**src/rtl/zapper_pkg.sv**
```systemverilog
// Shared definitions for the Zapper light-gun shot controller:
// FSM states, default timing constants and the CR16 status-port layout.
package zapper_pkg;

    typedef enum logic [2:0] {
        IDLE,
        DEBOUNCE,
        WAIT_FRAME,
        BLACK,
        TARGET,
        REPORT,
        HOLDOFF
    } shot_state_t;

    localparam int DEBOUNCE_CYCLES_DEF = 500000;
    localparam int HIT_MIN_DEF         = 16;
    localparam int FRAME_TIMEOUT_DEF   = 2000000;

    // Bit positions of the status word read by the CR16 I/O decode.
    localparam int IO_VALID_BIT  = 0;
    localparam int IO_HIT_BIT    = 1;
    localparam int IO_BUSY_BIT   = 2;
    localparam int IO_COUNT_LSB  = 8;
    localparam int IO_COUNT_MSB  = 15;

    function automatic logic [15:0] io_status_word(
        input logic       valid,
        input logic       hit,
        input logic       busy,
        input logic [7:0] count
    );
        logic [15:0] word;
        word                             = '0;
        word[IO_VALID_BIT]               = valid;
        word[IO_HIT_BIT]                 = hit;
        word[IO_BUSY_BIT]                = busy;
        word[IO_COUNT_MSB:IO_COUNT_LSB]  = count;
        return word;
    endfunction

endpackage

```
**src/rtl/zapper_shot_ctrl_sync2.sv**
```systemverilog
// Two-flop synchronizer bringing an asynchronous Zapper pin into the clk domain.
module sync2 (
    input  logic clk,
    input  logic reset,
    input  logic d,
    output logic q
);

    logic meta_q;
    logic sync_q;

    always_ff @(posedge clk) begin
        if (reset) begin
            meta_q <= 1'b0;
            sync_q <= 1'b0;
        end else begin
            meta_q <= d;
            sync_q <= meta_q;
        end
    end

    assign q = sync_q;

endmodule

```
**src/rtl/zapper_shot_ctrl.sv**
```systemverilog
// Light-gun shot sequencer: debounces the trigger, flashes a black then a target
// frame, qualifies the photodiode and posts a hit/miss result for the CR16.
module zapper_shot_ctrl
    import zapper_pkg::*;
#(
    parameter int DEBOUNCE_CYCLES = DEBOUNCE_CYCLES_DEF,
    parameter int HIT_MIN         = HIT_MIN_DEF,
    parameter int FRAME_TIMEOUT   = FRAME_TIMEOUT_DEF
) (
    input  logic       clk,
    input  logic       reset,
    input  logic       trigger,
    input  logic       detect,
    input  logic       vsync_pulse,
    input  logic       result_ack,
    output logic       flash_black,
    output logic       flash_target,
    output logic       busy,
    output logic       result_valid,
    output logic       hit,
    output logic [7:0] shot_count
);

    localparam int DW = $clog2(DEBOUNCE_CYCLES + 1);
    localparam int HW = $clog2(HIT_MIN + 1);
    localparam int TW = $clog2(FRAME_TIMEOUT + 1);

    localparam logic [DW-1:0] DEB_LAST = DW'(DEBOUNCE_CYCLES - 1);
    localparam logic [HW-1:0] HIT_SAT  = HW'(HIT_MIN);
    localparam logic [TW-1:0] TO_LAST  = TW'(FRAME_TIMEOUT - 1);

    logic trig_s;
    logic det_s;

    sync2 u_sync_trig (.clk(clk), .reset(reset), .d(trigger), .q(trig_s));
    sync2 u_sync_det  (.clk(clk), .reset(reset), .d(detect),  .q(det_s));

    shot_state_t   state_q, state_d;
    logic [DW-1:0] deb_cnt_q, deb_cnt_d;
    logic [TW-1:0] to_cnt_q, to_cnt_d;
    logic [HW-1:0] det_cnt_q, det_cnt_d;
    logic          cheat_q, cheat_d;
    logic          timed_out_q, timed_out_d;
    logic          flash_black_q, flash_black_d;
    logic          flash_target_q, flash_target_d;
    logic          busy_q, busy_d;
    logic          result_valid_q, result_valid_d;
    logic          hit_q, hit_d;
    logic [7:0]    shot_count_q, shot_count_d;

    always_comb begin
        state_d        = state_q;
        deb_cnt_d      = deb_cnt_q;
        to_cnt_d       = to_cnt_q;
        det_cnt_d      = det_cnt_q;
        cheat_d        = cheat_q;
        timed_out_d    = timed_out_q;
        hit_d          = hit_q;
        shot_count_d   = shot_count_q;
        result_valid_d = result_valid_q;

        if (result_ack) begin
            result_valid_d = 1'b0;
        end

        case (state_q)
            IDLE: begin
                deb_cnt_d = '0;
                if (trig_s) begin
                    state_d   = DEBOUNCE;
                    deb_cnt_d = DW'(1);
                end
            end
            DEBOUNCE: begin
                if (!trig_s) begin
                    state_d   = IDLE;
                    deb_cnt_d = '0;
                end else if (deb_cnt_q >= DEB_LAST) begin
                    state_d   = WAIT_FRAME;
                    deb_cnt_d = '0;
                end else begin
                    deb_cnt_d = deb_cnt_q + DW'(1);
                end
            end
            WAIT_FRAME: begin
                if (vsync_pulse) begin
                    state_d   = BLACK;
                    cheat_d   = 1'b0;
                    det_cnt_d = '0;
                end
            end
            BLACK: begin
                cheat_d = cheat_q | det_s;
                if (vsync_pulse) begin
                    state_d = TARGET;
                end
            end
            TARGET: begin
                if (det_s && (det_cnt_q < HIT_SAT)) begin
                    det_cnt_d = det_cnt_q + HW'(1);
                end
                if (vsync_pulse) begin
                    state_d = REPORT;
                end
            end
            REPORT: begin
                // A report here always wins over a coincident acknowledge.
                hit_d          = !timed_out_q && !cheat_q && (det_cnt_q >= HIT_SAT);
                result_valid_d = 1'b1;
                shot_count_d   = shot_count_q + 8'd1;
                timed_out_d    = 1'b0;
                state_d        = HOLDOFF;
            end
            HOLDOFF: begin
                if (!trig_s) begin
                    state_d = IDLE;
                end
            end
            default: begin
                state_d = IDLE;
            end
        endcase

        // Missing frames abort the shot as a miss rather than hanging the game.
        if (state_q inside {WAIT_FRAME, BLACK, TARGET}) begin
            if (vsync_pulse) begin
                to_cnt_d = '0;
            end else if (to_cnt_q >= TO_LAST) begin
                to_cnt_d    = '0;
                timed_out_d = 1'b1;
                state_d     = REPORT;
            end else begin
                to_cnt_d = to_cnt_q + TW'(1);
            end
        end else begin
            to_cnt_d = '0;
        end

        flash_black_d  = (state_d == BLACK);
        flash_target_d = (state_d == TARGET);
        busy_d         = !(state_d inside {IDLE, HOLDOFF});
    end

    always_ff @(posedge clk) begin
        if (reset) begin
            state_q        <= IDLE;
            deb_cnt_q      <= '0;
            to_cnt_q       <= '0;
            det_cnt_q      <= '0;
            cheat_q        <= 1'b0;
            timed_out_q    <= 1'b0;
            flash_black_q  <= 1'b0;
            flash_target_q <= 1'b0;
            busy_q         <= 1'b0;
            result_valid_q <= 1'b0;
            hit_q          <= 1'b0;
            shot_count_q   <= 8'd0;
        end else begin
            state_q        <= state_d;
            deb_cnt_q      <= deb_cnt_d;
            to_cnt_q       <= to_cnt_d;
            det_cnt_q      <= det_cnt_d;
            cheat_q        <= cheat_d;
            timed_out_q    <= timed_out_d;
            flash_black_q  <= flash_black_d;
            flash_target_q <= flash_target_d;
            busy_q         <= busy_d;
            result_valid_q <= result_valid_d;
            hit_q          <= hit_d;
            shot_count_q   <= shot_count_d;
        end
    end

    assign flash_black  = flash_black_q;
    assign flash_target = flash_target_q;
    assign busy         = busy_q;
    assign result_valid = result_valid_q;
    assign hit          = hit_q;
    assign shot_count   = shot_count_q;

endmodule

```
**config.mk**
```make
export PLATFORM = ihp-sg13g2
export DESIGN_NAME = zapper_shot_ctrl
export DESIGN_NICKNAME = d
export VERILOG_FILES = /design/src/rtl/zapper_pkg.sv /design/src/rtl/zapper_shot_ctrl_sync2.sv /design/src/rtl/zapper_shot_ctrl.sv
export SDC_FILE = /design/constraint.sdc
export NUM_CORES = 1
export LEC_CHECK = 0
export ABC_AREA = 1
export ABC_CLOCK_PERIOD_IN_PS = 2100
export BUFFER_PORTS_ARGS = -buffer_cell sg13g2_buf_4
export CAP_MARGIN = 40
export CORE_UTILIZATION = 59
export DETAILED_ROUTE_END_ITERATION = 8
export HOLD_SLACK_MARGIN = 0.12
export PLACE_DENSITY = 0.82
export SLEW_MARGIN = 20
export SYNTH_ARGS = -nofsm -noshare
export SYNTH_HDL_FRONTEND = slang
export SYNTH_SLANG_ARGS = --single-unit
```
**constraint.sdc**
```tcl
create_clock -name clk -period 2.1 [get_ports clk]
set_clock_uncertainty 0.15 [all_clocks]
set_input_delay 0.42 -clock clk [delete_from_list [all_inputs] [get_ports clk]]
set_output_delay 0.42 -clock clk [all_outputs]
set_load 0.05 [all_outputs]
```
; ---- Word level (Yosys, flattened, before mapping)
; Cells that the tools add are included.
[totals]
reg_bits = 67
inputBits = 6
output_inout_bits = 13
elab_cells = 80
[op_classes]
n_addsub = 4
n_lt_le_gt_ge = 4
eq_ne = 11
n_mux = 26
n_bitwise = 2
n_reduce_logical = 17
[op_table]
columns = op, n
row1 = 19-bit 2-to-1 mux, 2
row2 = 19-bit case mux with 2 select lines, 1
row3 = 3-bit 2-to-1 mux, 10
row4 = "21-bit by 1-bit adder with 21-bit output, second input constant", 1
row5 = "21-bit greater-or-equal comparator, second input constant", 1
row6 = 3-bit case mux with 7 select lines, 1
row7 = "19-bit by 1-bit adder with 19-bit output, second input constant", 1
row8 = "19-bit greater-or-equal comparator, second input constant", 1
row9 = "3-bit == test, second input constant", 5
row10 = 5-bit 2-to-1 mux, 2
row11 = 5-bit case mux with 2 select lines, 1
row12 = 2-bit nonzero test, 5
row13 = "3-bit by 2-bit == test with 1-bit output, second input constant", 3
row14 = "8-bit by 1-bit adder with 8-bit output, second input constant", 1
row15 = 1-bit 2-to-1 mux, 8
row16 = 3-bit zero test, 2
row17 = "5-bit by 1-bit adder with 5-bit output, second input constant", 1
row18 = "5-bit greater-or-equal comparator, second input constant", 1
row19 = "5-bit less-than comparator, second input constant", 1
row20 = "2-bit inequality test, second input constant", 2
row21 = 4-bit OR reduction, 1
row22 = "3-bit by 1-bit == test with 1-bit output, second input constant", 1
row23 = 1-bit logical AND, 3
row24 = 1-bit zero test, 3
row25 = 6 further kinds, 6

; ---- Depth between registers and ports, before layout
; Gate-level depths: netlist of the first run.
[logic_depth]
word_depth = 10
mapped_depth = 18
depth_no_buf = 18

; ---- Hierarchy
; Synthesis of the first run repeated with hierarchy kept, for this count alone.
[unflattened]
hier_cells = 372
hier_area_um2 = 5704.5
[by_module_without_submodules]
columns = module, instances, cells_per_inst, area_per_inst_um2, seq_area_each_um2
row1 = zapper_shot_ctrl, 1, 358, 5421.4, 3086.3
row2 = sync2, 2, 7, 141.5, 98.0

; ---- Worst setup path after synthesis of the first run
; Ideal clock, no wire load.
[synth_path]
kind = register to register
start = register to_cnt_q[0]
end = register to_cnt_q[19]
setup_time_ps = 118
arrival_ps = 1383
required_ps = 1832
slack_ps = 450
stages_incl_launch_ff = 12
n_path_buf = 0
synth_period_minus_slack_ps = 1650
cell_sequence = dfrbpq_1 -> nand2_2 -> nor3_2 -> nand4_1 -> nor3_2 -> nand3_1 -> nor3_2 -> nand3_1 -> nor3_2 -> nand3_1 -> nand2_1 -> nor2_1
[synth_between]
elab_chain_cells = 2
[synth_lines]
columns = item, line_no
row1 = "start, declared", zapper_shot_ctrl.sv:40  ; logic [TW-1:0] to_cnt_q, to_cnt_d;
row2 = "start signal, assigned", zapper_shot_ctrl.sv:161  ; to_cnt_q <= to_cnt_d;
row3 = 21-bit greater-or-equal comparator, zapper_shot_ctrl.sv:128  ; end else if (to_cnt_q >= TO_LAST) begin
row4 = 4-bit OR reduction (no source line), --
; Parallel ways exist; a longest one is shown, timed or not.
; A chain may end at the register's enable or synchronous reset.

; ---- Final worst setup path of the first run
[layout_path]
start = register deb_cnt_q[1]
end = register deb_cnt_q[17]
[layout_between]
elab_chain_cells = 4
[layout_lines]
columns = item, line_no
row1 = "start, declared", zapper_shot_ctrl.sv:39  ; logic [DW-1:0] deb_cnt_q, deb_cnt_d;
row2 = "start signal, assigned", zapper_shot_ctrl.sv:160  ; deb_cnt_q <= deb_cnt_d;
row3 = 19-bit by 1-bit adder with 19-bit output or 19-bit greater-or-equal comparator (tied branches), "zapper_shot_ctrl.sv:82, zapper_shot_ctrl.sv:78"
row4 = 19-bit 2-to-1 mux (*), zapper_shot_ctrl.sv:78  ; end else if (deb_cnt_q >= DEB_LAST) begin
row5 = 19-bit 2-to-1 mux (*), zapper_shot_ctrl.sv:75  ; if (!trig_s) begin
row6 = 19-bit case mux with 2 select lines (*), zapper_shot_ctrl.sv:66  ; case (state_q)
; Every way passes the cells marked *; elsewhere a longest branch is shown, timed or not.

==> results.yml, run 1 <==
outcome:
  status: "complete, but fails checks"
  violations: "fanout limit"
final_layout:
  nFillCells: 393
  layout-drive-gt1-share_pct: 10.47
  nNetsFinal: 482
  syn2layout_area_growth_pct: 23.76
  antenna_cells: 0
  utilization_pct: 76.02
logic_synthesis:
  ys_top_cells_by_count: "dfrbpq_1 (67), nor2_1 (62), inv_1 (57)"
  synthCells: 360
  synth-seq-cells: 67
  yosysSeqAreaShare_pct: 58.32
  synth_area_um2: 5628
  synth.most_common_cell: "dfrbpq_1"
  ys_top_cells_by_area: "dfrbpq_1 (58%), nor3_1 (8.4%), nor2_1 (8.0%)"
  synth_cell_types: 19
  synth_largest_area_cell: "dfrbpq_1"
  synth.avg_cell_area_um2: 15.63
  synth_top_area_share_pct: 58.32
  ys.flop_type: "dfrbpq_1"
  synth-warning-count: 1
sta:
  fmax_mhz: 518.8
  min_period_ns: 1.927
  rsz0062_at_grt: "false"
  hold_violations: 0
  slew_viol_final: 0
  finalSetupViolations: 0
  relSlewSlack_pct: 90.30
  tns_ns: 0
  worst_slew_pin_slew_ns: 0.2432
  drv_fanout: 1
  post-route-period-util_pct: 91.78
grt:
  grt_pass1_wl_um: 13870
  antenna_found_initial: 0
  grt.overflow.total: 0
  grt_pass1_vias: 2497
  grt_max_degree: 17
  grt_use_total_pct: 6.870
clock_tree:
  clock-root-buffer: "buf_4"
  cts_tree: "done"
  clk_pin_slew_ns: 0.03
  clk_latency_ns: 0.33
  cts_buffer_depth: 2
  clock_sinks: 67
  htree_num_levels: 4
  numCtsBuffers: 17
routing:
  routed-wl-metal4_um: 156
  via_per_inst: 5.127
  first_pass_iters: 4
  wl_metal3_um: 3035
  postRouteAntennaNets: 0
  initialDrtViolationCount: 115
  wl_metal2_um: 4947
  post_drt_wl_per_cell_um: 16.71
  drc: 0
  vias: 2497
  drt_wl_total_um: 8139
worst_setup_path:
  slowest_stage: "dfrbpq_1"
  slowest_delay_ns: 0.20
  crit_path_start_kind: "flop"
  crit_chain: "nand2_2, nor2b_1, nand3_1, inv_1, nand3_1, nor3_2, nand2_2, nor2b_2, nand2_2, nor2b_2, nand2_2, nor3_2, nand2_1, nand2_1, nor2b_1"
  cp-startpoint: "deb_cnt_q[1]"
  cpMostUsedCell: "nand2_2"
  end_kind: "flop"
  r2r_slack_ns: 0.17
  cp_top_family: "simple AND/OR/NAND/NOR gates"
  crit_type: "flop to flop"
  reg2reg_from: "deb_cnt_q[1]"
  cp.arrival_ns: 1.99
  path_buf_inv: 1
  cp.required_ns: 2.16
  cp_max_fo: 5
die:
  die_height_um: 132.7
  dieArea_um2: 17600
  core-area_um2: 9163
  rows: 25
  tap_cells: 0
  die_w_um: 132.7
  initial_core_util_pct: 61.43
  io_pins: 19
min_path:
  holdCritPathClass: "flop to flop"
  hp-start: "cheat_q"
pwr:
  power.leakage_nw: 175.8
  vdd_drop_max_mv: 2.986
  cellPowerDensity_nw_per_um2: 391.2
placed_design:
  gp_congestion: 0.4678
  port_buffers: 18
  hpwlAfterDp_um: 5920
run:
  max-cap-violations: 0
power by group:
group / switching [mW] / internal, mW
Sequential: 0.00149 / 1.73
Combinational: 0.0265 / 0.0140
Clock: 0.360 / 0.592
metrics by stage:
stage                     instance area (um^2)  total power, mW  setup slack [ns]  instances  hold slack (ns)
after floorplan                           6107            1.772            0.4497        426          0.09636
after global placement                    6390            1.782            0.2392        447          0.09795
after detailed placement                  6390            1.783            0.1354        447           0.1005
after CTS                                 6918            2.739            0.1126        481           0.1349
after global routing                      6965            2.803          0.006785        487           0.1422
final                                     6965            2.725            0.1725        487           0.1344
cells in the final DEF (no fill, tap or decap):
cell type / Yosys / layout
inv_1: 57 / 70
tiehi: 1 / 67
dfrbpq_1: 67 / 66
nor2_1: 62 / 62
nor3_1: 52 / 52
nand2_1: 35 / 35
a21oi_1: 21 / 21
buf_4: 0 / 19
buf_8: 0 / 16
buf_1: 5 / 13
nand3_1: 12 / 12
nor2b_1: 9 / 9
nor3_2: 7 / 7
nand2b_1: 7 / 7
o21ai_1: 7 / 7
nand2_2: 5 / 5
and2_1: 4 / 4
nand4_1: 4 / 4
dlygate4sd3_1: 0 / 4
nor4_1: 2 / 2
nor2b_2: 2 / 2
nand3b_1: 1 / 1
dfrbpq_2: 0 / 1
buf_2: 0 / 1
layout make-up:
class | instances | area [um^2] | share of cell area [%]
Clock buffer | 17 | 391.9 | 5.626
Inverter | 57 | 310.3 | 4.454
Timing Repair Buffer | 36 | 430.0 | 6.173
Tie cell | 67 | 486.3 | 6.981
Sequential cell | 67 | 3284 | 47.15
Clock inverter | 13 | 70.76 | 1.016
Multi-Input combinational cell | 230 | 1992 | 28.60
worst paths after layout:
path / end / cells after the start
max: deb_cnt_q[17] / 15
min: cheat_q / 2
max reg2reg: deb_cnt_q[17] / 15
min reg2reg: cheat_q / 2
registers in the layout, summed over array words and instances, names as in the netlist, 3 cells and up:
signal      cells
shot_count      8
state_q         3
det_cnt_q       5
to_cnt_q       21
deb_cnt_q      19
layer usage:
metal   share of wire [%]  GRT usage (%)  vias to the layer above
Metal1                  -              -                     1384
Metal2                 61          18.91                     1066
Metal3                 37          9.730                       47
Metal4                1.9              0                        0
Metal5                  0              0                        -
cells by family (layout without fill, tap and decap cells):
kind of cell | after synthesis | count (layout) | synth area share [%]
AND/OR/NAND/NOR | 202 | 202 | 30.88
flip-flops | 67 | 67 | 58.32
buffers and inverters | 62 | 123 | 6.157
AO/OA/AOI/OAI | 28 | 28 | 4.513
other | 1 | 67 | 0.1289
what timing repair did:
action,CTS,global route
setup buffers,0,6
hold buffers,4,0
hold endpoints to repair,4,0
resized for setup,0,1
endpoints found under the setup margin,0,9
worst min-delay path, delay by kind of cell, from the launching register on:
family          cells  cell delay [ns]
flops               1             0.18
simple gates        1             0.03
compound gates      1             0.04
(Power assumes the default switching activity.)
==> run 2: changes to the inputs <==
Settings changed: SYNTH_HIERARCHICAL from default to 1.
==> results.yml, run 2 <==
worst_setup_path:
  r2r_slack_ns: 0.14
  end_kind: "flop"
  crit_path_start_kind: "flop"
  cp.arrival_ns: 2.00
  cp_max_fo: 8
  reg2reg_from: "state_q[1]"
  cp.required_ns: 2.14
  crit_type: "flop to flop"
  slowest_delay_ns: 0.27
  r2r_cells: 8
  r2r-end: "deb_cnt_q[10]"
  crit_chain: "nor2_1, inv_1, nor3_1, nand2_1, a21oi_1, inv_1, buf_2, nor3_1"
  slowest_stage: "nor2_1"
die:
  initial_core_util_pct: 61.65
  core-area_um2: 9253
  io_pins: 19
  tap_cells: 0
  die_height_um: 133.3
  dieArea_um2: 17780
  rows: 25
  die_w_um: 133.3
pwr:
  power_frac_seq_pct: 63.7
  comb_power_share_pct: 1.5
  power.leakage_nw: 173.0
  cellPowerDensity_nw_per_um2: 385.7
  power.total_mw: 2.722
  clkPwrFrac_pct: 34.8
  p_sw_mw: 0.3857
  p_int_mw: 2.336
  p_sw_share_pct: 14.17
  vdd_drop_max_mv: 2.518
logic_synthesis:
  synth_top_area_share_pct: 57.54
  synth.avg_cell_area_um2: 15.33
  synth_cell_types: 21
  ys_top_cells_by_area: "dfrbpq_1 (58%), nor3_1 (8.4%), nor2_1 (7.9%)"
  synth-simple-area-share_pct: 30.76
  synth_area_um2: 5704
  synth_largest_area_cell: "dfrbpq_1"
  ys.flop_type: "dfrbpq_1"
  synth_compound_area_share_pct: 4.453
  synth-warning-count: 5
  synthCells: 372
  synth.most_common_cell: "dfrbpq_1"
  muxShareOfSynthArea_pct: 0
  synth-seq-cells: 67
  post_synth_xor_area_fraction_pct: 0
  yosysSeqAreaShare_pct: 57.54
  synth_comb_area_leader: "simple AND/OR/NAND/NOR gates"
  ys_top_cells_by_count: "dfrbpq_1 (67), nor2_1 (62), inv_1 (60)"
routing:
  initialDrtViolationCount: 167
  routed-wl-metal4_um: 232
  drc: 0
  wl_metal3_um: 3072
  vias: 2534
  post_drt_wl_per_cell_um: 16.46
  drt_wl_total_um: 8232
  postRouteAntennaNets: 0
  wl_metal2_um: 4927
  first_pass_iters: 4
  via_per_inst: 5.068
sta:
  post-route-period-util_pct: 93.39
  finalSetupViolations: 0
  relSlewSlack_pct: 87.63
  fmax_mhz: 509.9
  hold_violations: 0
  slew_viol_final: 0
  tns_ns: 0
  drv_fanout: 1
  min_period_ns: 1.961
  worst_slew_pin_slew_ns: 0.3102
final_layout:
  antenna_cells: 0
  utilization_pct: 76.27
  layout_commonest_cell: "inv_1"
  nNetsFinal: 495
  nFillCells: 406
  largest_reg_flops: 21
  syn2layout_area_growth_pct: 23.73
  layout-drive-gt1-share_pct: 11.60
  mostFrequentLayoutCells: "inv_1 (72), dfrbpq_1 (67), tiehi (67)"
  instances_no_fill: 500
  regMostFlops: "to_cnt_q"
outcome:
  status: "complete, but fails checks"
  violations: "fanout limit"
clock_tree:
  clock_sinks: 67
  cts_buffer_depth: 2
  htree_num_levels: 4
  clock-root-buffer: "buf_4"
  numCtsBuffers: 17
  clk_latency_ns: 0.33
  clk_pin_slew_ns: 0.03
  cts_tree: "done"
grt:
  grt_max_degree: 17
  grt_pass1_wl_um: 13870
  antenna_found_initial: 0
  grt_pass1_vias: 2564
  grt_use_total_pct: 6.833
  grt.overflow.total: 0
placed_design:
  gp_congestion: 0.4763
  placed_cells: 456
  hpwlAfterDp_um: 6214
  port_buffers: 18
run:
  max-cap-violations: 0
min_path:
  holdCritPathClass: "flop to flop"
  hold_path_depth: 2
  hp-start: "u_sync_trig/meta_q"
  hold_end: "u_sync_trig/q"
## run 2: cell types whose count changed in the layout (fill, tap and decap cells not counted), moves of 2 or more
cell	previous run	this run
nor2_2	0	6
inv_2	0	5
nand2_1	35	39
nor2b_1	9	5
nand2_2	5	3
inv_1	70	72
buf_1	13	15
## run 2: kinds of logic after synthesis
kind of cell	after synthesis
and+or+nand+nor	205
buffers and inverters	69
DFF	67
AOI/OAI and AO/OA	28
other	3
## run 2: power groups by stage
stage | logic, mW | clock network, mW | registers (mW)
floorplan | 0.0222 | 0 | 1.75
global placement | 0.0338 | 0 | 1.75
detailed placement | 0.0347 | 0 | 1.75
CTS | 0.0398 | 0.967 | 1.73
global route | 0.0476 | 1.02 | 1.73
finish | 0.0419 | 0.947 | 1.73
## run 2: layer usage
layer / share of wire, % / global-route usage, %
Metal2: 60 / 18.88
Metal3: 37 / 9.603
Metal4: 2.8 / 0
Metal5: 0 / 0
## run 2: cell type report
type | count | area [um^2] | area share, %
inverters | 64 | 357.4 | 5.064
repair buffers | 39 | 453.6 | 6.427
clock inverters | 13 | 70.76 | 1.003
multi-input cells | 233 | 2016 | 28.56
clock buffers | 17 | 391.9 | 5.553
flip-flops and latches | 67 | 3282 | 46.50
tie cells | 67 | 486.3 | 6.889
## run 2: what timing repair did
item,4_1_cts,5_1_grt
setup buffers,0,10
gates resized for setup,0,3
hold endpoints to repair,6,0
hold buffers,4,0
endpoints found under the setup margin,0,8
## run 2: critical path: cells and delay by family, from the launching register on
kind | cells | cell delay, ns
AO/OA/AOI/OAI | 1 | 0.21
buffers and inverters | 3 | 0.56
flip-flops | 1 | 0.21
AND/OR/NAND/NOR | 4 | 0.69
## run 2: worst max-delay path by stage
stage,start,to,slack [ns],cells after the start
2_1_floorplan,to_cnt_q[0],to_cnt_q[19],0.45,11
3_3_place_gp,to_cnt_q[0],to_cnt_q[19],0.22,11
3_5_place_dp,to_cnt_q[0],to_cnt_q[19],0.14,11
4_1_cts,to_cnt_q[0],to_cnt_q[19],0.08,11
5_1_grt,to_cnt_q[0],to_cnt_q[20],-0.04,11
6_report,state_q[1],deb_cnt_q[10],0.14,8
## run 2: through the flow
step                hold WS (ns)  cell area (um^2)  setup slack, ns
floorplan                0.08981              6169           0.4497
global placement         0.09141              6447           0.2240
detailed placement       0.09730              6447           0.1393
CTS                       0.1211              6975          0.07923
global route              0.1235              7058         -0.04320
finish                    0.1165              7058           0.1388
